**src/rtl/bnn_host_pkg.sv**
```systemverilog
// ============================================================================
// Module  : bnn_host_pkg
// Brief   : Shared state encoding and sizing helper for the BNN stream host.
// Rev     : 1.0
// ============================================================================
`default_nettype none

package bnn_host_pkg;

    typedef enum logic [1:0] {
        ST_LOAD   = 2'd0,
        ST_RUN    = 2'd1,
        ST_RESULT = 2'd2
    } host_state_t;

    // A single class still needs a one-bit prediction field.
    function automatic int pred_width(input int class_cnt);
        return (class_cnt > 1) ? $clog2(class_cnt) : 1;
    endfunction

endpackage

`default_nettype wire

```
**src/rtl/bnn_frame_assembler.sv**
```systemverilog
// ============================================================================
// Module  : bnn_frame_assembler
// Brief   : Writes stream beats into the parallel feature vector and flags
//           frames whose s_last does not land on the final slot.
// Rev     : 1.0
// ============================================================================
`default_nettype none

module bnn_frame_assembler #(
    parameter int FEAT_CNT  = 12,
    parameter int FEAT_BITS = 4
) (
    input  logic                          clk,
    input  logic                          rst,
    input  logic                          i_load_en,
    input  logic                          i_valid,
    input  logic [FEAT_BITS-1:0]          i_data,
    input  logic                          i_last,
    output logic [FEAT_CNT*FEAT_BITS-1:0] o_features,
    output logic                          o_frame_err,
    output logic                          o_frame_done
);

    localparam int IDX_W = (FEAT_CNT > 1) ? $clog2(FEAT_CNT) : 1;

    logic [IDX_W-1:0]              r_idx;
    logic [FEAT_CNT*FEAT_BITS-1:0] r_features;
    logic                          r_frame_err;

    logic w_accept;
    logic w_at_end;
    logic w_err;

    assign w_accept     = i_load_en & i_valid;
    assign w_at_end     = (r_idx == IDX_W'(FEAT_CNT - 1));
    // s_last must coincide exactly with the final slot.
    assign w_err        = w_accept & (w_at_end ^ i_last);
    assign o_frame_done = w_accept & w_at_end & i_last;

    always_ff @(posedge clk or negedge rst) begin
        if (!rst) begin
            r_idx       <= '0;
            r_features  <= '0;
            r_frame_err <= 1'b0;
        end else begin
            r_frame_err <= w_err;
            if (w_accept) begin
                r_features[r_idx*FEAT_BITS +: FEAT_BITS] <= i_data;
                r_idx <= (w_at_end | i_last) ? '0 : r_idx + IDX_W'(1);
            end
        end
    end

    assign o_features  = r_features;
    assign o_frame_err = r_frame_err;

endmodule

`default_nettype wire

```
**src/rtl/bnn_stream_host.sv**
```systemverilog
// ============================================================================
// Module  : bnn_stream_host
// Brief   : Loads a feature frame, runs the BNN for a fixed window, and hands
//           the sampled prediction downstream over valid/ready.
// Rev     : 1.0
// ============================================================================
`default_nettype none

module bnn_stream_host
    import bnn_host_pkg::*;
#(
    parameter int FEAT_CNT     = 12,
    parameter int FEAT_BITS    = 4,
    parameter int CLASS_CNT    = 6,
    parameter int INFER_CYCLES = 48
) (
    input  logic                               clk,
    input  logic                               rst,
    input  logic                               s_valid,
    output logic                               s_ready,
    input  logic [FEAT_BITS-1:0]               s_data,
    input  logic                               s_last,
    output logic [FEAT_CNT*FEAT_BITS-1:0]      features,
    output logic                               bnn_rst,
    input  logic [pred_width(CLASS_CNT)-1:0]   prediction,
    output logic                               m_valid,
    input  logic                               m_ready,
    output logic [pred_width(CLASS_CNT)-1:0]   m_pred,
    output logic                               frame_err
);

    localparam int PRED_W = pred_width(CLASS_CNT);
    localparam int CNT_W  = (INFER_CYCLES > 1) ? $clog2(INFER_CYCLES) : 1;

    host_state_t       r_state;
    host_state_t       w_state_next;
    logic [CNT_W-1:0]  r_cnt;
    logic [CNT_W-1:0]  w_cnt_next;
    logic              r_bnn_rst;
    logic              w_bnn_rst_next;
    logic              r_m_valid;
    logic              w_m_valid_next;
    logic [PRED_W-1:0] r_m_pred;
    logic [PRED_W-1:0] w_m_pred_next;
    logic              w_s_ready;
    logic              w_frame_done;

    // The reset term keeps s_ready low while rst is held, even though the
    // state register already reads LOAD.
    assign w_s_ready = rst & (r_state == ST_LOAD);

    bnn_frame_assembler #(
        .FEAT_CNT  (FEAT_CNT),
        .FEAT_BITS (FEAT_BITS)
    ) u_assembler (
        .clk          (clk),
        .rst          (rst),
        .i_load_en    (w_s_ready),
        .i_valid      (s_valid),
        .i_data       (s_data),
        .i_last       (s_last),
        .o_features   (features),
        .o_frame_err  (frame_err),
        .o_frame_done (w_frame_done)
    );

    always_ff @(posedge clk or negedge rst) begin
        if (!rst) begin
            r_state   <= ST_LOAD;
            r_cnt     <= '0;
            r_bnn_rst <= 1'b1;
            r_m_valid <= 1'b0;
            r_m_pred  <= '0;
        end else begin
            r_state   <= w_state_next;
            r_cnt     <= w_cnt_next;
            r_bnn_rst <= w_bnn_rst_next;
            r_m_valid <= w_m_valid_next;
            r_m_pred  <= w_m_pred_next;
        end
    end

    always_comb begin
        w_state_next   = r_state;
        w_cnt_next     = r_cnt;
        w_bnn_rst_next = r_bnn_rst;
        w_m_valid_next = r_m_valid;
        w_m_pred_next  = r_m_pred;
        case (r_state)
            ST_LOAD: begin
                w_bnn_rst_next = 1'b1;
                if (w_frame_done) begin
                    w_state_next   = ST_RUN;
                    w_cnt_next     = CNT_W'(INFER_CYCLES - 1);
                    w_bnn_rst_next = 1'b0;
                end
            end
            ST_RUN: begin
                if (r_cnt == '0) begin
                    w_state_next   = ST_RESULT;
                    w_m_pred_next  = prediction;
                    w_m_valid_next = 1'b1;
                    w_bnn_rst_next = 1'b1;
                end else begin
                    w_cnt_next = r_cnt - CNT_W'(1);
                end
            end
            ST_RESULT: begin
                if (m_ready) begin
                    w_m_valid_next = 1'b0;
                    w_state_next   = ST_LOAD;
                end
            end
            default: begin
                w_state_next   = ST_LOAD;
                w_bnn_rst_next = 1'b1;
                w_m_valid_next = 1'b0;
            end
        endcase
    end

    assign s_ready = w_s_ready;
    assign bnn_rst = r_bnn_rst;
    assign m_valid = r_m_valid;
    assign m_pred  = r_m_pred;

endmodule

`default_nettype wire

```
**config.mk**
```make
export PLATFORM = ihp-sg13g2
export DESIGN_NAME = bnn_stream_host
export DESIGN_NICKNAME = d
export VERILOG_FILES = /design/src/rtl/bnn_host_pkg.sv /design/src/rtl/bnn_frame_assembler.sv /design/src/rtl/bnn_stream_host.sv
export SDC_FILE = /design/constraint.sdc
export NUM_CORES = 1
export LEC_CHECK = 0
export BUFFER_PORTS_ARGS = -buffer_cell sg13g2_buf_4
export CORE_UTILIZATION = 45
export CTS_BUF_LIST = sg13g2_buf_4
export CTS_CLUSTER_DIAMETER = 100
export DETAILED_ROUTE_END_ITERATION = 12
export PLACE_DENSITY = 0.7
export SYNTH_ARGS = -nofsm -noshare
export SYNTH_HDL_FRONTEND = slang
export SYNTH_SLANG_ARGS = --single-unit
```
**constraint.sdc**
```tcl
create_clock -name clk -period 1.8 [get_ports clk]
set_clock_uncertainty 0.15 [all_clocks]
set_input_delay 0.18 -clock clk [delete_from_list [all_inputs] [get_ports clk]]
set_output_delay 0.18 -clock clk [all_outputs]
set_load 0.005 [all_outputs]
```
**ihp-sg13g2_excerpts/config.mk**
```make
# From ihp-sg13g2/config.mk (excerpt)
# The design's config.mk overrides what is set with ?=.
export DONT_USE_CELLS += \
sg13g2_lgcp_1 \
sg13g2_sighold \
sg13g2_slgcp_1 \
sg13g2_dfrbp_2
export MIN_ROUTING_LAYER    ?= Metal2
export MAX_ROUTING_LAYER    ?= Metal5
```
**ihp-sg13g2_excerpts/tech.lef**
```lef
# From ihp-sg13g2/lef/sg13g2_tech.lef (excerpt)
LAYER Metal1
  TYPE ROUTING ;
  DIRECTION HORIZONTAL ;
  PITCH 0.42 ;
  WIDTH 0.16 ;
END Metal1
LAYER Metal2
  TYPE ROUTING ;
  DIRECTION VERTICAL ;
  PITCH 0.48 ;
  WIDTH 0.20 ;
END Metal2
LAYER Metal3
  TYPE ROUTING ;
  DIRECTION HORIZONTAL ;
  PITCH 0.42 ;
  WIDTH 0.20 ;
END Metal3
LAYER Metal4
  TYPE ROUTING ;
  DIRECTION VERTICAL ;
  PITCH 0.48 ;
  WIDTH 0.20 ;
END Metal4
LAYER Metal5
  TYPE ROUTING ;
  DIRECTION HORIZONTAL ;
  PITCH 0.42 ;
  WIDTH 0.20 ;
END Metal5
# From ihp-sg13g2/lef/sg13g2_stdcell.lef (excerpt)
SITE CoreSite
  CLASS CORE ;
  SIZE 0.48 BY 3.78 ;
END CoreSite
```
**ihp-sg13g2_excerpts/setRC.tcl**
```tcl
# From ihp-sg13g2/setRC.tcl (excerpt)
# kohm/um and pF/um, for estimates until the routed wires are extracted.
set_layer_rc -layer Metal2 -resistance 2.53519E-03 -capacitance 1.69121E-04
set_layer_rc -layer Metal3 -resistance 1.54329E-03 -capacitance 1.82832E-04
set_layer_rc -layer Metal4 -resistance 6.31424E-04 -capacitance 1.66454E-04
set_layer_rc -layer Metal5 -resistance 6.84051E-04 -capacitance 8.57431E-05
set_wire_rc -signal -resistance 2.07259E-03 -capacitance 1.73072E-04
set_wire_rc -clock -resistance 2.48603E-03 -capacitance 1.44812E-04
```
**ihp-sg13g2_excerpts/cells.lib**
```liberty
/* Parts of the Liberty data used for synthesis and timing (excerpt, values as in the source).
   Cells: for some kinds of gate, the type with the most instances after synthesis of run 1. Some
   cells of the worst setup path after layout of run 1 are included. Some of that path's arcs have
   their delay table, with only the index points near the path's slews and loads. Where several
   tables fit an arc's edges, the slowest sets its delay; tables that set no delay on this path are
   left out. Further tables are examples, with their first few index points only. Everything else is
   left out. */
/* ihp-sg13g2/lib/sg13g2_stdcell_typ_1p20V_25C.lib */
library (sg13g2_stdcell_typ_1p20V_25C) {
  delay_model : table_lookup;
  capacitive_load_unit (1,pf);
  leakage_power_unit : "1pW";
  time_unit : "1ns";
  voltage_unit : "1V";
  nom_temperature : 25;
  nom_voltage : 1.2;
  operating_conditions (sg13g2_stdcell_typ_1p20V_25C) {
    process : 1;
    temperature : 25;
    voltage : 1.2;
  }
  power_lut_template (POWER_7x7ds1) {
    variable_1 : input_transition_time;
    variable_2 : total_output_net_capacitance;
  }
  lu_table_template (TIMING_DELAY_7x7ds1) {
    variable_1 : input_net_transition;
    variable_2 : total_output_net_capacitance;
  }
  power_lut_template (passive_POWER_7x1ds1) {
    variable_1 : input_transition_time;
  }
  cell (sg13g2_dfrbpq_1) {
    area : 48.9888;
    cell_leakage_power : 510.516;
    pin (Q) {
      direction : "output";
      function : "IQ";
      max_capacitance : 0.3;
      timing () {
        related_pin : "CLK";
        timing_sense : non_unate;
        timing_type : rising_edge;
        cell_rise (TIMING_DELAY_7x7ds1) {
          index_1 ("0.0186, 0.0966");
          index_2 ("0.0234, 0.039");
          values ( \
            "0.221556, 0.264872", \
            "0.259702, 0.303134" \
          );
        }
      }
    }
    pin (CLK) {
      direction : "input";
      capacitance : 0.00276968;
      rise_capacitance : 0.00296935;
      fall_capacitance : 0.00253673;
      internal_power () {
        rise_power (passive_POWER_7x1ds1) {
          index_1 ("0.0186, 0.0966");
          values ( \
            "0.0110468, 0.0106605" \
          );
        }
      }
    }
    pin (D) {
      direction : "input";
      capacitance : 0.00141962;
      rise_capacitance : 0.00140953;
      fall_capacitance : 0.00142972;
    }
    pin (RESET_B) {
      direction : "input";
      capacitance : 0.00508666;
      rise_capacitance : 0.00509659;
      fall_capacitance : 0.00507838;
    }
    ff (IQ,IQN) {
      clear : "RESET_B'";
      clocked_on : "CLK";
      next_state : "D";
    }
  }
  cell (sg13g2_inv_1) {
    area : 5.4432;
    pin (Y) {
      direction : "output";
      function : "!(A)";
      max_capacitance : 0.3;
      timing () {
        related_pin : "A";
        timing_sense : negative_unate;
        timing_type : combinational;
        cell_fall (TIMING_DELAY_7x7ds1) {
          index_1 ("0.0186, 0.0966, 0.174, 0.3294");
          index_2 ("0.039, 0.0648");
          values ( \
            "0.106608, 0.163526", \
            "0.155482, 0.21366", \
            "0.196172, 0.259858", \
            "0.259958, 0.33725" \
          );
        }
      }
    }
    pin (A) {
      direction : "input";
      capacitance : 0.00286745;
      rise_capacitance : 0.0029192;
      fall_capacitance : 0.00281571;
    }
  }
  cell (sg13g2_mux2_1) {
    area : 18.144;
    cell_leakage_power : 246.339;
    pin (X) {
      direction : "output";
      function : "(!S*A0)+(S*A1)";
      max_capacitance : 0.3;
      timing () {
        related_pin : "S";
        timing_sense : negative_unate;
        timing_type : combinational;
        when : "(A0 * !A1)";
        cell_rise (TIMING_DELAY_7x7ds1) {
          index_1 ("0.174, 0.3294, 0.6408");
          index_2 ("0.001, 0.0234, 0.039");
          values ( \
            "0.169573, 0.238893, 0.282511", \
            "0.198968, 0.268352, 0.312032", \
            "0.239616, 0.309238, 0.352924" \
          );
        }
      }
      internal_power () {
        related_pin : "S";
        rise_power (POWER_7x7ds1) {
          index_1 ("0.0186, 0.0966, 0.174");
          index_2 ("0.001, 0.0234, 0.039");
          values ( \
            "0.00907677, 0.00945737, 0.00948487", \
            "0.00898543, 0.00934673, 0.00940513", \
            "0.00895423, 0.00924473, 0.00930633" \
          );
        }
      }
    }
    pin (A0) {
      direction : "input";
      capacitance : 0.00278055;
      rise_capacitance : 0.00282301;
      fall_capacitance : 0.00273808;
    }
    pin (A1) {
      direction : "input";
      capacitance : 0.00288461;
      rise_capacitance : 0.0029269;
      fall_capacitance : 0.00284232;
    }
    pin (S) {
      direction : "input";
      capacitance : 0.00505031;
      rise_capacitance : 0.00509659;
      fall_capacitance : 0.00500403;
    }
  }
  cell (sg13g2_nand2_1) {
    area : 7.2576;
    cell_leakage_power : 81.2456;
    pin (Y) {
      direction : "output";
      function : "!(A*B)";
      max_capacitance : 0.3;
    }
    pin (A) {
      direction : "input";
      capacitance : 0.00288593;
      rise_capacitance : 0.00292764;
      fall_capacitance : 0.00284422;
    }
    pin (B) {
      direction : "input";
      capacitance : 0.00297812;
      rise_capacitance : 0.00309603;
      fall_capacitance : 0.0028602;
    }
  }
  cell (sg13g2_nand3_1) {
    area : 9.072;
    pin (Y) {
      direction : "output";
      function : "!(A*B*C)";
      max_capacitance : 0.3;
      timing () {
        related_pin : "C";
        timing_sense : negative_unate;
        timing_type : combinational;
        cell_fall (TIMING_DELAY_7x7ds1) {
          index_1 ("0.174, 0.3294");
          index_2 ("0.0234, 0.039");
          values ( \
            "0.250183, 0.344842", \
            "0.295429, 0.395541" \
          );
        }
      }
    }
    pin (A) {
      direction : "input";
      capacitance : 0.00287977;
      rise_capacitance : 0.00291574;
      fall_capacitance : 0.0028438;
    }
    pin (B) {
      direction : "input";
      capacitance : 0.00300949;
      rise_capacitance : 0.00311491;
      fall_capacitance : 0.00290407;
    }
    pin (C) {
      direction : "input";
      capacitance : 0.00297917;
      rise_capacitance : 0.00310025;
      fall_capacitance : 0.00285809;
    }
  }
  cell (sg13g2_nor2_1) {
    area : 7.2576;
    cell_leakage_power : 82.9235;
    pin (Y) {
      direction : "output";
      function : "!(A+B)";
      max_capacitance : 0.3;
    }
    pin (A) {
      direction : "input";
      capacitance : 0.00304068;
      rise_capacitance : 0.00301218;
      fall_capacitance : 0.00306918;
    }
    pin (B) {
      direction : "input";
      capacitance : 0.00291906;
      rise_capacitance : 0.00299277;
      fall_capacitance : 0.00284534;
    }
  }
  cell (sg13g2_nor4_2) {
    area : 21.7728;
    pin (Y) {
      direction : "output";
      function : "!(A+B+C+D)";
      max_capacitance : 0.6;
      timing () {
        related_pin : "B";
        timing_sense : negative_unate;
        timing_type : combinational;
        cell_rise (TIMING_DELAY_7x7ds1) {
          index_1 ("0.0966, 0.174");
          index_2 ("0.001, 0.0468");
          values ( \
            "0.131772, 0.407908", \
            "0.148284, 0.429142" \
          );
        }
      }
    }
    pin (A) {
      direction : "input";
      capacitance : 0.00575888;
      rise_capacitance : 0.00569235;
      fall_capacitance : 0.0058254;
    }
    pin (B) {
      direction : "input";
      capacitance : 0.00571716;
      rise_capacitance : 0.00569981;
      fall_capacitance : 0.0057345;
    }
    pin (C) {
      direction : "input";
      capacitance : 0.00567206;
      rise_capacitance : 0.00570015;
      fall_capacitance : 0.00564397;
    }
    pin (D) {
      direction : "input";
      capacitance : 0.00553397;
      rise_capacitance : 0.00571868;
      fall_capacitance : 0.00534926;
    }
  }
  cell (sg13g2_o21ai_1) {
    area : 9.072;
    cell_leakage_power : 126.64;
    pin (Y) {
      direction : "output";
      function : "!((A1+A2)*B1)";
      max_capacitance : 0.3;
    }
    pin (A1) {
      direction : "input";
      capacitance : 0.00337155;
      rise_capacitance : 0.00346418;
      fall_capacitance : 0.00327892;
    }
    pin (A2) {
      direction : "input";
      capacitance : 0.0033406;
      rise_capacitance : 0.00352754;
      fall_capacitance : 0.00315366;
    }
    pin (B1) {
      direction : "input";
      capacitance : 0.00320963;
      rise_capacitance : 0.00329962;
      fall_capacitance : 0.00311964;
    }
  }
}
```
# Yosys cells after proc, flatten, opt, wreduce, memory -nomap -nowiden
# Cells that the tools add are included.
# word_totals
reg_bits	66
wordCells	51
output_inout_bits	55
input_bits	12
# op_classes
eq_ne	7
bitwise_logic	9
reduce_logical	8
muxes	14
add_sub_neg	3
shift	2
# op_table
op	n
48-bit bitwise mux	1
4-bit by 34-bit variable shift with 48-bit output, first input constant	1
4-bit by 34-bit variable part select with 48-bit output	1
6-bit negation with 34-bit output	1
6-bit two-way mux	2
6-bit one-hot mux with 2 select lines	1
3-bit AND reduction	3
6-bit logical NOT	1
2-bit two-way mux	3
2-bit inequality test, second input constant	3
1-bit one-hot mux with 3 select lines	2
2-bit one-hot mux with 3 select lines	1
6-bit by 1-bit subtractor with 6-bit output, second input constant	1
1-bit bitwise AND	5
4-bit by 1-bit adder with 4-bit output, second input constant	1
4-bit == test, second input constant	1
4-bit two-way mux	1
2-bit AND reduction	2
1-bit two-way mux	3
2-bit by 1-bit == test with 1-bit output, second input constant	1
2-bit == test, second input constant	1
2-bit logical NOT	1
2-bit by 1-bit inequality test with 1-bit output, second input constant	1
1-bit inverter	2
3 further kinds	3

# Longest topological paths before layout
# Gate-level depths: netlist of run 1.
# depth
depth_word	7
depth_mapped	7
ltp_nobuf	4

# Modules after synthesis
# Synthesis of run 1 repeated with hierarchy kept, for this count alone.
# unflattened
cells_unflattened	207
hier_area_um2	5118.4
# modules_own_cells
mod	cells_per_inst	instances	seq_area_each_um2	area_per_inst_um2
bnn_frame_assembler	144	1	2596.4	4002.6
bnn_stream_host	63	1	636.9	1115.8

# Worst setup path before layout of run 1
# No wires, ideal clock.
# synth_path
path_kind	flip-flop to flip-flop
start	register u_assembler.r_idx[1]
end	register u_assembler.r_features[28] (netlist: u_assembler.o_features[28])
n_path_buf	0
setup_ps	118
required_ps	1532
arrival_time_ps	959
synth_period_minus_slack_ps	1227
setup_slack_ps	573
path_stages_with_launch	5
cell_sequence	dfrbpq_1 -> inv_1 -> nor4_2 -> nand3_1 -> mux2_1
# synth_via
elab_chain_len	3
elab_cells_between_ends	4
cone_classes	1 x add/sub; 2 x shift; 1 x mux
# synth_lines
item	line_no	source
start: declaration	bnn_frame_assembler.sv:26	logic [IDX_W-1:0] r_idx;
start signal: assignment	bnn_frame_assembler.sv:49	r_idx <= (w_at_end | i_last) ? '0 : r_idx + IDX_W'(1);
6-bit negation with 34-bit output *	bnn_frame_assembler.sv:48	r_features[r_idx*FEAT_BITS +: FEAT_BITS] <= i_data;
4-bit by 34-bit variable part select with 48-bit output / 4-bit by 34-bit variable shift with 48-bit output (equally long branches)	bnn_frame_assembler.sv:48	
48-bit bitwise mux *	bnn_frame_assembler.sv:48	
end signal: indexed assignment	bnn_frame_assembler.sv:48	
end: declaration	bnn_frame_assembler.sv:27	logic [FEAT_CNT*FEAT_BITS-1:0] r_features;
# Mark *: on every way between the ends. The rest lies on a longest branch, timed or not.
# A chain may end at the register's enable or synchronous reset.

# Final worst setup path of run 1
# Ends and elaborated chain as after synthesis.

# The excerpt's cells in the synthesized netlist of run 1
# synth_cell_usage
lib_cell	n	total_area_um2
dfrbpq_1	66	3233.3
mux2_1	48	870.9
nand2_1	22	159.7
o21ai_1	21	190.5
nor2_1	10	72.6
nand3_1	7	63.5
inv_1	5	27.2
nor4_2	3	65.3
types not in the excerpt (18)	49	486.1
total	231	5169.1

# Cell delays on the worst setup path of the routed design of run 1
# With extracted wires. A load is pins plus wire; the timer also models wire resistance, so a delay can differ from the table's value at that load.
# layout_launch
path_kind	flip-flop to flip-flop
launch_clock_arrival_ns	0.2772
# layout_arcs
lib_cell	pins	edge_in_out	input_wire_delay_ns	in_slew_ns	output_load_pF	arc_delay_ns	t_out_ns
dfrbpq_1	CLK -> Q	rise -> rise	0.0000	0.0403	0.0339	0.2612	0.5384
inv_1	A -> Y	rise -> fall	0.0002	0.1428	0.0391	0.1798	0.7185
nor4_2	B -> Y	fall -> rise	0.0002	0.1402	0.0181	0.2454	0.9640
nand3_1	C -> Y	rise -> fall	0.0001	0.2100	0.0254	0.2731	1.2371
mux2_1	S -> X	fall -> rise	0.0004	0.2340	0.0034	0.1884	1.4259
# layout_path_end
arrival_time_ns	1.4260
required_ns	1.8188
setup_slack_ns	0.3929

==> impl_table.tex, run 1 <==
\begin{tabular}{lr}
\hline
Metric & Value \\
\hline
\multicolumn{2}{l}{\textbf{Timing}} \\
WHS & 103 ps \\
Final max-slew violation count & 0 \\
Rel. slew slack & 84.0\% \\
Transition time of the tightest slew-check pin & 402 ps \\
Final worst path period need & 1410 ps \\
Period utilisation layout & 78.2\% \\
Post-route setup TNS & 0 ps \\
Max-fanout violation count & 1 \\
Total count of hold-check failures in the final report & 0 \\
Highest attainable clock frequency & 0.711 GHz \\
Final setup violation count & 0 \\
Unrepaired setup endpoints after global routing & false \\
\multicolumn{2}{l}{\textbf{Place}} \\
DPL Wire Length & 7250 um \\
Final GP Congestion & 0.503 \\
Port Buffer Count & 66 \\
\multicolumn{2}{l}{\textbf{Power}} \\
Clock network fraction of design power & 19.5\% \\
Leakage power total & 0.313 uW \\
Sw power & 653 uW \\
Power density relative to cell area & 557 mW/mm2 \\
Comb pwr share & 15.5\% \\
Share of power burned in registers & 65.1\% \\
Largest voltage drop on the vdd net & 5.88 mV \\
Sw Share & 17.6\% \\
Int Power & 3050 uW \\
\multicolumn{2}{l}{\textbf{Clocking}} \\
H-tree depth & 4 \\
Root buffer selected by CTS & buf\_4 \\
Buffers from clock root to sink, at most & 2 \\
Post-CTS repair timing setup buffer count & 0 \\
Post-cts resize count & 0 \\
Clock-pin slew reported for the worst setup and hold paths after clock tree synthesis & 40 ps \\
Clock tree sinks & 66 \\
Number of buffers created by CTS & 17 \\
Worst-skew pair later-pin latency & 290 ps \\
CTS tree & done \\
Quantity of hold-fixing buffers added after cts & 9 \\
\multicolumn{2}{l}{\textbf{Synth}} \\
Proportion of synthesized chip area in sequential cells & 62.5\% \\
Post-Synthesis Mean Instance Area & 22.4 um2 \\
Number of nets produced by synthesis & 243 \\
Total of flip-flops plus latches after synthesis & 66 \\
Cells after Synth & 231 \\
Number of unique standard cell types used by synthesis & 26 \\
Synthesized cell area & 0.00517 mm2 \\
Count of synthesis-stage warnings from yosys & 1 \\
\multicolumn{2}{l}{\textbf{Floorplan}} \\
Die Span X & 142 um \\
Top-level I/O count & 67 \\
Cell Rows & 27 \\
Initial cell density of the core & 47.5\% \\
Height of the chip & 142 um \\
Area of the core & 0.0109 mm2 \\
Die Area & 0.0202 mm2 \\
Well tap count & 0 \\
\multicolumn{2}{l}{\textbf{Drt}} \\
Sum of routed wire length over all layers & 9590 um \\
Routed length on Metal4 & 177 um \\
Residual DRC & 0 \\
Wire length per cell after detailed routing & 27.8 um \\
First-iteration detailed-routing DRC count & 128 \\
Number of nets with antenna violations after detailed routing & 0 \\
Number of vias in the routed layout & 2056 \\
Wire length on Metal2 & 4960 um \\
Router iterations before antenna repair & 6 \\
Via count normalized by instance count & 5.96 \\
Detailed-routed wire length on Metal3 & 4460 um \\
\multicolumn{2}{l}{\textbf{Setup path}} \\
Critical path capture point type & flop \\
Cell depth of the worst flop-to-flop path & 4 \\
Beginning of the worst register-to-register path & u\_assembler.r\_idx[1] \\
Data arrival at the endpoint of the critical path & 1430 ps \\
Data required time of the critical path & 1820 ps \\
Endpoint of the worst-slack reg-to-reg timing path & u\_assembler.o\_features[28] \\
Cells traversed along the worst timing path & inv\_1 > nor4\_2 > nand3\_1 > mux2\_1 \\
CP max stage cell & nand3\_1 \\
Crit path buffers/inverters & 1 \\
Delay of the slowest cell on the worst path & 270 ps \\
Critical Path Source Type & flop \\
Flop-to-flop setup slack & 390 ps \\
Worst Path Max Fanout & 8 \\
Kind of cell adding the most delay to the critical path & simple AND/OR/NAND/NOR gates \\
WS Path Type & reg -> reg \\
\multicolumn{2}{l}{\textbf{Finish}} \\
Share of cells above drive strength 1 & 25.8\% \\
Commonest non-fill, non-tap cell in the layout & buf\_4 \\
\# fillers & 544 \\
Final \#Nets & 345 \\
Core Util, Final & 61.2\% \\
Antenna cells & 0 \\
Highest-count cells in the layout ignoring fill and taps & buf\_4, dfrbpq\_1, mux2\_1, nand2\_1, o21ai\_1 \\
Layout overhead on the synthesized area & 28.7\% \\
\multicolumn{2}{l}{\textbf{Global routing}} \\
Maximum number of pins on one net before global-route repair & 17 \\
Global routing usage summed across all routing layers & 6.93\% \\
Global-route congestion overflow total & 0 \\
Via count of the first global-routing pass & 2199 \\
Antenna violations before repair & 0 \\
First-pass GRT wire length & 15000 um \\
\multicolumn{2}{l}{\textbf{Run}} \\
Max-cap check violation count & 0 \\
\multicolumn{2}{l}{\textbf{Min path}} \\
Worst hold path endpoint & u\_assembler.r\_idx[1] \\
Worst hold path stage count & 5 \\
Startpoint of the lowest-slack hold path & s\_valid \\
Worst hold path type & in -> reg \\
\multicolumn{2}{l}{\textbf{Status}} \\
Failing checks & fanout limit \\
Result of the run & finished with violations \\
\hline
\end{tabular}
[tightest hold or removal path, delay by kind of cell]
kind	cells	cell delay (ps)
AND/OR/NAND/NOR	3	200
buffers and inverters	1	60
AO/OA/AOI/OAI	1	50
[worst max-delay path by stage]
| stage | cells past startpoint | slack [ps] | end | from |
|---|---|---|---|---|
| after floorplan | 4 | 570 | u_assembler.o_features[28] | u_assembler.r_idx[1] |
| after global placement | 3 | 450 | u_assembler.o_features[47] | u_assembler.r_idx[0] |
| after detailed placement | 4 | 400 | u_assembler.o_features[31] | u_assembler.r_idx[1] |
| after CTS | 4 | 390 | r_cnt[2] | u_assembler.r_idx[0] |
| after global routing | 4 | 270 | bnn_rst | u_assembler.r_idx[0] |
| final | 4 | 390 | u_assembler.o_features[28] | u_assembler.r_idx[1] |
[final cells by class]
cell class	instances	area [um2]	share of cell area (%)
clock inverter	14	76.2	1.15
timing repair buffer	94	1240	18.7
multi-input combinational	149	1830	27.4
sequential	66	3230	48.6
clock buffer	17	247	3.71
inverter	5	27.2	0.409
[synth_stat cells]
library cell / count / area, um2
and2_1: 1 / 9.07
inv_1: 5 / 27.2
a21oi_1: 4 / 36.3
or2_1: 2 / 18.1
nor2b_1: 9 / 81.6
o21ai_1: 21 / 191
and4_1: 1 / 14.5
buf_2: 2 / 18.1
nand2b_2: 2 / 29.0
mux2_1: 48 / 871
dfrbpq_1: 66 / 3230
nor2_2: 1 / 10.9
or4_1: 3 / 43.5
nor2_1: 10 / 72.6
a21o_1: 1 / 12.7
nand2_1: 22 / 160
or3_1: 1 / 12.7
nor4_2: 3 / 65.3
nand4_1: 2 / 21.8
buf_1: 9 / 65.3
a22oi_1: 3 / 32.5
nand3b_1: 1 / 12.7
nand2b_1: 3 / 27.2
nand3_1: 7 / 63.5
nor4_1: 2 / 21.8
nor3_1: 2 / 18.1
[stage by stage]
stage          cell area, um2  std cells  total power [uW]  setup WS, ps
2_1_floorplan            5170        231              2610           573
3_3_place_gp             6180        305              3000           450
3_5_place_dp             6180        305              3010           399
4_1_cts                  6650        345              3740           389
5_1_grt                  6650        345              3860           275
6_report                 6650        345              3700           393
[registers in the layout (all words and copies together), names as in the netlist]
signal,count
bnn_rst,1
m_pred,3
m_valid,1
r_cnt,6
r_state,2
u_assembler.o_features,48
u_assembler.o_frame_err,1
u_assembler.r_idx,4
[cells by family (layout without fill, tap and decap cells)]
family	count (synthesis)	after routing	share of synthesized area [%]
buf+inv	16	130	2.14
flops	66	66	62.5
compound gates	29	29	5.26
mux	48	48	16.8
simple gates	72	72	13.2
[metal layers]
layer / global-route usage, % / vias up / share of wire (%)
Metal4: 0 / 0 / 1.8
Metal5: 0 / - / 0
Metal2: 16.8 / 925 / 52
Metal3: 11.5 / 51 / 46
Metal1: - / 1080 / -
[power groups by stage]
| stage | clock network (uW) | registers (uW) | logic (uW) |
|---|---|---|---|
| 2_1_floorplan | 0 | 2400 | 209 |
| 6_report | 720 | 2410 | 573 |
| 4_1_cts | 738 | 2420 | 586 |
| 5_1_grt | 801 | 2440 | 625 |
| 3_5_place_dp | 0 | 2440 | 571 |
| 3_3_place_gp | 0 | 2440 | 558 |
Power figures use the tool's default switching activity.
==> inputs of run 2 (changes only) <==
--- a/config.mk
+++ b/config.mk
@@ -5,12 +5,13 @@
 export SDC_FILE = /design/constraint.sdc
 export NUM_CORES = 1
 export LEC_CHECK = 0
+export ABC_AREA = 1
 export BUFFER_PORTS_ARGS = -buffer_cell sg13g2_buf_4
 export CORE_UTILIZATION = 45
 export CTS_BUF_LIST = sg13g2_buf_4
 export CTS_CLUSTER_DIAMETER = 100
 export DETAILED_ROUTE_END_ITERATION = 12
-export PLACE_DENSITY = 0.7
+export PLACE_DENSITY = 0.69
 export SYNTH_ARGS = -nofsm -noshare
 export SYNTH_HDL_FRONTEND = slang
 export SYNTH_SLANG_ARGS = --single-unit
==> constraint.sdc (replaced) <==
create_clock -name clk -period 1.35 [get_ports clk]
set_clock_uncertainty 0.15 [all_clocks]
set_input_delay 0.135 -clock clk [delete_from_list [all_inputs] [get_ports clk]]
set_output_delay 0.135 -clock clk [all_outputs]
set_load 0.005 [all_outputs]
==> run 2 against run 1 <==
Against the previous run:
- the run still ends with fanout limit unresolved
- non-clock buffer count rose by 14
- die area rose by 1.6%
- final cell count rose by 27%
- flip-flop and latch count did not move
- fmax rose by 7.4%
- clock-buffer cell count did not move
- register-to-register slack got worse by 350 ps
- critical path depth rose by 4
- critical endpoint is now u_assembler.o_features[9]
- largest power group unchanged
==> impl_table.tex, run 2 <==
\begin{tabular}{lr}
\hline
Metric & Value \\
\hline
\multicolumn{2}{l}{\textbf{Status}} \\
Result of the run & finished with violations \\
Failing checks & fanout limit \\
\multicolumn{2}{l}{\textbf{Setup path}} \\
WS Path Type & reg -> reg \\
Worst Path Max Fanout & 8 \\
Critical path capture point type & flop \\
Data arrival at the endpoint of the critical path & 1310 ps \\
Critical Path Source Type & flop \\
Data required time of the critical path & 1350 ps \\
\multicolumn{2}{l}{\textbf{Timing}} \\
Final setup violation count & 0 \\
Smallest setup slack after layout & 39.7 ps \\
Unrepaired setup endpoints after global routing & true \\
Rel. slew slack & 91.0\% \\
Total count of hold-check failures in the final report & 0 \\
Transition time of the tightest slew-check pin & 225 ps \\
Period utilisation layout & 97.1\% \\
Final max-slew violation count & 0 \\
Post-route setup TNS & 0 ps \\
Max-fanout violation count & 1 \\
Highest attainable clock frequency & 0.763 GHz \\
Final worst path period need & 1310 ps \\
\multicolumn{2}{l}{\textbf{Clocking}} \\
Worst-skew pair later-pin latency & 280 ps \\
Clock tree sinks & 66 \\
Root buffer selected by CTS & buf\_4 \\
H-tree depth & 4 \\
Buffers from clock root to sink, at most & 2 \\
Number of buffers created by CTS & 17 \\
CTS tree & done \\
Clock-pin slew reported for the worst setup and hold paths after clock tree synthesis & 40 ps \\
\multicolumn{2}{l}{\textbf{Place}} \\
Total instance count after detailed placement & 385 \\
Port Buffer Count & 66 \\
Worst-case setup slack after placement & -0.578 ps \\
DPL Wire Length & 7840 um \\
Final GP Congestion & 0.481 \\
\multicolumn{2}{l}{\textbf{Drt}} \\
Router iterations before antenna repair & 4 \\
Residual DRC & 0 \\
Number of vias in the routed layout & 2410 \\
Wire length per cell after detailed routing & 23.5 um \\
Number of nets with antenna violations after detailed routing & 0 \\
Via count normalized by instance count & 5.50 \\
First-iteration detailed-routing DRC count & 186 \\
Sum of routed wire length over all layers & 10300 um \\
\multicolumn{2}{l}{\textbf{Floorplan}} \\
Well tap count & 0 \\
Die Span X & 143 um \\
Cell Rows & 28 \\
Height of the chip & 143 um \\
Die Area & 0.0205 mm2 \\
Initial cell density of the core & 46.2\% \\
Area of the core & 0.0114 mm2 \\
Top-level I/O count & 67 \\
\multicolumn{2}{l}{\textbf{Power}} \\
Leakage power total & 0.324 uW \\
Power density relative to cell area & 965 mW/mm2 \\
Largest voltage drop on the vdd net & 7.94 mV \\
\multicolumn{2}{l}{\textbf{Run}} \\
Max-cap check violation count & 0 \\
\multicolumn{2}{l}{\textbf{Finish}} \\
Highest-count cells in the layout ignoring fill and taps & buf\_4, dfrbpq\_1, nand2\_1, inv\_1, o21ai\_1 \\
Share of cells above drive strength 1 & 28.1\% \\
\# fillers & 607 \\
Area taken by flip-flops and latches & 0.00324 mm2 \\
Core Util, Final & 60.9\% \\
Post-route insts no fill & 438 \\
Max FFs per register & 48 \\
Final \#Nets & 438 \\
Antenna cells & 0 \\
Layout overhead on the synthesized area & 31.8\% \\
Combined area of the multi-input logic cells & 0.00179 mm2 \\
Commonest non-fill, non-tap cell in the layout & buf\_4 \\
\multicolumn{2}{l}{\textbf{Synth}} \\
Most common cell in the synthesized netlist & dfrbpq\_1 \\
Synthesized cell area & 0.00528 mm2 \\
Synth area leaders & dfrbpq\_1, nand2\_1, o21ai\_1 \\
Count of synthesis-stage warnings from yosys & 1 \\
Proportion of synthesized chip area in sequential cells & 61.2\% \\
Most common library cells after synthesis & dfrbpq\_1, nand2\_1, o21ai\_1, inv\_1, nor2\_1 \\
Most area-hungry cell type in the Yosys netlist & dfrbpq\_1 \\
Post-Synthesis Mean Instance Area & 17.5 um2 \\
Dominant register cell in the synthesized netlist & dfrbpq\_1 \\
Total of flip-flops plus latches after synthesis & 66 \\
Cells after Synth & 302 \\
Number of nets produced by synthesis & 314 \\
Number of unique standard cell types used by synthesis & 25 \\
Share of the synthesized area in the top cell type & 61.2\% \\
\multicolumn{2}{l}{\textbf{Global routing}} \\
Maximum number of pins on one net before global-route repair & 17 \\
Via count of the first global-routing pass & 2559 \\
Global routing usage summed across all routing layers & 7.22\% \\
Antenna violations before repair & 0 \\
Global-route congestion overflow total & 0 \\
First-pass GRT wire length & 16400 um \\
\multicolumn{2}{l}{\textbf{Min path}} \\
Worst hold path type & in -> reg \\
\hline
\end{tabular}
run 2: area by class of cell:
type / instances / share of cell area, %
clock buffers: 17 / 3.55
inverters: 35 / 3.13
multi-input cells: 198 / 25.7
flip-flops and latches: 66 / 46.6
repair buffers: 108 / 19.9
clock inverters: 14 / 1.10
run 2: metrics by stage:
step	power (uW)	hold WS, ps	instance area, um2
final	6720	13.9	6960
after global routing	7110	15.2	6960
after CTS	6680	13.8	6850
after detailed placement	5690	134	6360
after global placement	5640	131	6360
after floorplan	4680	57.1	5280
run 2: power by group:
part / switching, uW / internal, uW / total [uW]
Clock: 475 / 488 / 963
Sequential: 302 / 3600 / 3900
Combinational: 866 / 982 / 1850
run 2: timing repair:
action                                 in CTS  in global routing
setup buffers                               1                 11
resized for setup                           0                  9
setup endpoints to repair                   3                 32
endpoints found under the hold margin      33                  0
hold buffers                               10                  0
pin swaps                                   1                 11
gates cloned                                0                  0
run 2: final timing paths:
check                                      startpoint                    endpoint  slack, ps  depth (start not counted)
min in group asynchronous                         rst   u_assembler.o_features[5]        210                          3
min                                               rst     u_assembler.o_frame_err         10                          5
max in group asynchronous                         rst  u_assembler.o_features[45]        520                          4
min reg2reg                u_assembler.o_features[11]  u_assembler.o_features[11]        140                          2
max reg2reg                      u_assembler.r_idx[0]   u_assembler.o_features[9]         40                          8
max                              u_assembler.r_idx[0]   u_assembler.o_features[9]         40                          8
run 2: kinds of logic after synthesis:
kind of cell           after synthesis  share of synthesized area, %
muxes                                7                          2.41
AOI/OAI and AO/OA                   61                          10.5
and+or+nand+nor                    130                          20.8
buffers and inverters               38                          5.02
DFF                                 66                          61.2
run 2: worst max-delay path, cell delays in order (launching register included):
cell and delay [ps]:
dfrbpq_2 210, nor2_2 110, nand2_2 90, buf_2 90
nand2_2 40, nand2_2 80, nor2_2 140, nand2_2 160
o21ai_1 110
run 2: routing by layer:
metal,vias up,wire length (um),track usage (%),share of wire [%]
Metal5,-,0,0,0
Metal4,0,60,0,0.58
Metal3,12,4750,12.2,46
Metal2,1093,5500,17.2,53
Metal1,1305,-,-,-
==> inputs of run 3 (changes only) <==
--- a/config.mk
+++ b/config.mk
@@ -7,11 +7,11 @@
 export LEC_CHECK = 0
 export ABC_AREA = 1
 export BUFFER_PORTS_ARGS = -buffer_cell sg13g2_buf_4
-export CORE_UTILIZATION = 45
+export CORE_UTILIZATION = 50
 export CTS_BUF_LIST = sg13g2_buf_4
 export CTS_CLUSTER_DIAMETER = 100
 export DETAILED_ROUTE_END_ITERATION = 12
-export PLACE_DENSITY = 0.69
+export PLACE_DENSITY = 0.76
 export SYNTH_ARGS = -nofsm -noshare
 export SYNTH_HDL_FRONTEND = slang
 export SYNTH_SLANG_ARGS = --single-unit
==> run 3 against run 2 <==
Against the previous run:
- the run still ends with fanout limit unresolved
- critical path type unchanged
- final area is 1.0% higher
- core utilization up 9.1 points
- global-route usage grew 0.25 points
- sequential share of layout area down 0.47 points
- power grew 0.50%
- largest cell class unchanged
- clock-buffer cell count unchanged
- fmax grew 0.98%
==> impl_table.tex, run 3 (synthesis gave the netlist of run 2 again) <==
\begin{tabular}{lr}
\hline
Metric & Value \\
\hline
\multicolumn{2}{l}{\textbf{Status}} \\
Result of the run & finished with violations \\
Failing checks & fanout limit \\
\multicolumn{2}{l}{\textbf{Power}} \\
Int Power & 5080 uW \\
Comb pwr share & 28.0\% \\
Sw Share & 24.7\% \\
Share of power burned in registers & 57.8\% \\
Power density relative to cell area & 960 mW/mm2 \\
Sw power & 1670 uW \\
Total power consumption of the routed design & 6750 uW \\
Largest voltage drop on the vdd net & 6.87 mV \\
Leakage power total & 0.235 uW \\
Clock network fraction of design power & 14.2\% \\
\multicolumn{2}{l}{\textbf{Finish}} \\
Final \#Nets & 446 \\
Core Util, Final & 70.0\% \\
Highest-count cells in the layout ignoring fill and taps & buf\_4, dfrbpq\_1, nand2\_1, inv\_1 \\
Share of cells above drive strength 1 & 27.1\% \\
Max FFs per register & 48 \\
Layout overhead on the synthesized area & 33.1\% \\
Commonest non-fill, non-tap cell in the layout & buf\_4 \\
Antenna cells & 0 \\
\multicolumn{2}{l}{\textbf{Timing}} \\
Smallest setup slack after layout & 52.5 ps \\
Max-fanout violation count & 1 \\
Period utilisation layout & 96.1\% \\
Transition time of the tightest slew-check pin & 254 ps \\
Rel. slew slack & 89.9\% \\
Highest attainable clock frequency & 0.771 GHz \\
Final worst path period need & 1300 ps \\
Post-route setup TNS & 0 ps \\
Final max-slew violation count & 0 \\
Total count of hold-check failures in the final report & 0 \\
Final setup violation count & 0 \\
\multicolumn{2}{l}{\textbf{Drt}} \\
Via count normalized by instance count & 5.68 \\
First-iteration detailed-routing DRC count & 151 \\
Router iterations before antenna repair & 4 \\
Residual DRC & 0 \\
Wire length per cell after detailed routing & 23.1 um \\
Number of vias in the routed layout & 2532 \\
Number of nets with antenna violations after detailed routing & 0 \\
Sum of routed wire length over all layers & 10300 um \\
\multicolumn{2}{l}{\textbf{Global routing}} \\
Via count of the first global-routing pass & 2349 \\
Maximum number of pins on one net before global-route repair & 17 \\
Global-route congestion overflow total & 0 \\
Global routing usage summed across all routing layers & 7.47\% \\
First-pass GRT wire length & 15900 um \\
Antenna violations before repair & 0 \\
\multicolumn{2}{l}{\textbf{Floorplan}} \\
Die Span X & 138 um \\
Top-level I/O count & 67 \\
Initial cell density of the core & 52.5\% \\
Die Area & 0.0190 mm2 \\
Height of the chip & 138 um \\
Cell Rows & 26 \\
Area of the core & 0.0100 mm2 \\
Well tap count & 0 \\
\multicolumn{2}{l}{\textbf{Clocking}} \\
CTS tree & done \\
H-tree depth & 4 \\
Clock tree sinks & 66 \\
Root buffer selected by CTS & buf\_4 \\
Worst-skew pair later-pin latency & 280 ps \\
Clock-pin slew reported for the worst setup and hold paths after clock tree synthesis & 40 ps \\
Buffers from clock root to sink, at most & 2 \\
Number of buffers created by CTS & 17 \\
\multicolumn{2}{l}{\textbf{Place}} \\
Port Buffer Count & 66 \\
Final GP Congestion & 0.485 \\
Worst-case setup slack after placement & -20.0 ps \\
DPL Wire Length & 7870 um \\
\multicolumn{2}{l}{\textbf{Setup path}} \\
Kind of cell adding the most delay to the critical path & simple AND/OR/NAND/NOR gates \\
CP max stage cell & dfrbpq\_2 \\
Delay of the slowest cell on the worst path & 210 ps \\
Crit path buffers/inverters & 3 \\
WS Path Type & reg -> reg \\
Critical Path Source Type & flop \\
Data arrival at the endpoint of the critical path & 1300 ps \\
Critical path capture point type & flop \\
Worst Path Max Fanout & 6 \\
Data required time of the critical path & 1350 ps \\
Cells traversed along the worst timing path & nor2\_2 > nand2\_2 > nor2\_2 > inv\_2 > nand2\_2 > inv\_4 > nor2\_2 > buf\_1 > nand2\_2 > o21ai\_1 \\
\multicolumn{2}{l}{\textbf{Min path}} \\
Worst hold path type & reg -> reg \\
\multicolumn{2}{l}{\textbf{Run}} \\
Max-cap check violation count & 0 \\
\hline
\end{tabular}
==> run 3: routing by layer <==
| layer | share of wire (%) | global-route usage [%] | wire, um |
|---|---|---|---|
| Metal2 | 56 | 21.3 | 5810 |
| Metal4 | 3.2 | 0 | 334 |
| Metal5 | 0 | 0 | 0 |
| Metal3 | 40 | 10.1 | 4150 |
==> run 3: path summary, 6_finish.rpt <==
path	from	slack (ps)	endpoint	cells past startpoint
worst min-delay path	u_assembler.o_features[36]	140	u_assembler.o_features[36]	2
worst max register to register	u_assembler.r_idx[0]	50	u_assembler.o_features[41]	10
min in group asynchronous	rst	270	r_cnt[4]	2
max in group asynchronous	rst	80	u_assembler.o_features[16]	5
worst min register to register	u_assembler.o_features[36]	140	u_assembler.o_features[36]	2
worst max-delay path	u_assembler.r_idx[0]	50	u_assembler.o_features[41]	10
==> run 3: worst reg2reg max path: cells and delay by family, from the launching register on <==
| kind | cells | stage delay (ps) |
|---|---|---|
| DFF | 1 | 210 |
| and+or+nand+nor | 6 | 540 |
| buffers and inverters | 3 | 180 |
| AOI/OAI and AO/OA | 1 | 100 |
==> run 3: final cells by class <==
cell class / instances / area (um2)
Multi-Input combinational cell: 198 / 1790
Timing Repair Buffer: 116 / 1460
Fill cell: 495 / 3020
Sequential cell: 66 / 3240
Clock buffer: 17 / 247
Inverter: 35 / 218
Clock inverter: 14 / 76.2
==> run 3: power groups by stage <==
stage / clock network (uW) / registers, uW / logic, uW
2_1_floorplan: 0 / 3860 / 823
3_3_place_gp: 0 / 3920 / 1710
3_5_place_dp: 0 / 3930 / 1770
4_1_cts: 981 / 3900 / 1810
5_1_grt: 1080 / 3960 / 2080
6_report: 957 / 3900 / 1890
==> run 3: per-stage QoR <==
step / cells / cell area [um2] / hold slack, ps
floorplan: 302 / 5280 / 57.1
global placement: 389 / 6380 / 127
detailed placement: 389 / 6380 / 132
CTS: 432 / 6890 / 145
global route: 446 / 7030 / 163
finish: 446 / 7030 / 142
==> run 3: repair_timing <==
item / CTS / global route
endpoints found under the hold margin: 41 / 0
setup endpoints to repair: 1 / 33
pin swaps: 1 / 11
gates resized for setup: 0 / 8
hold buffers: 11 / 0
setup buffers: 1 / 14
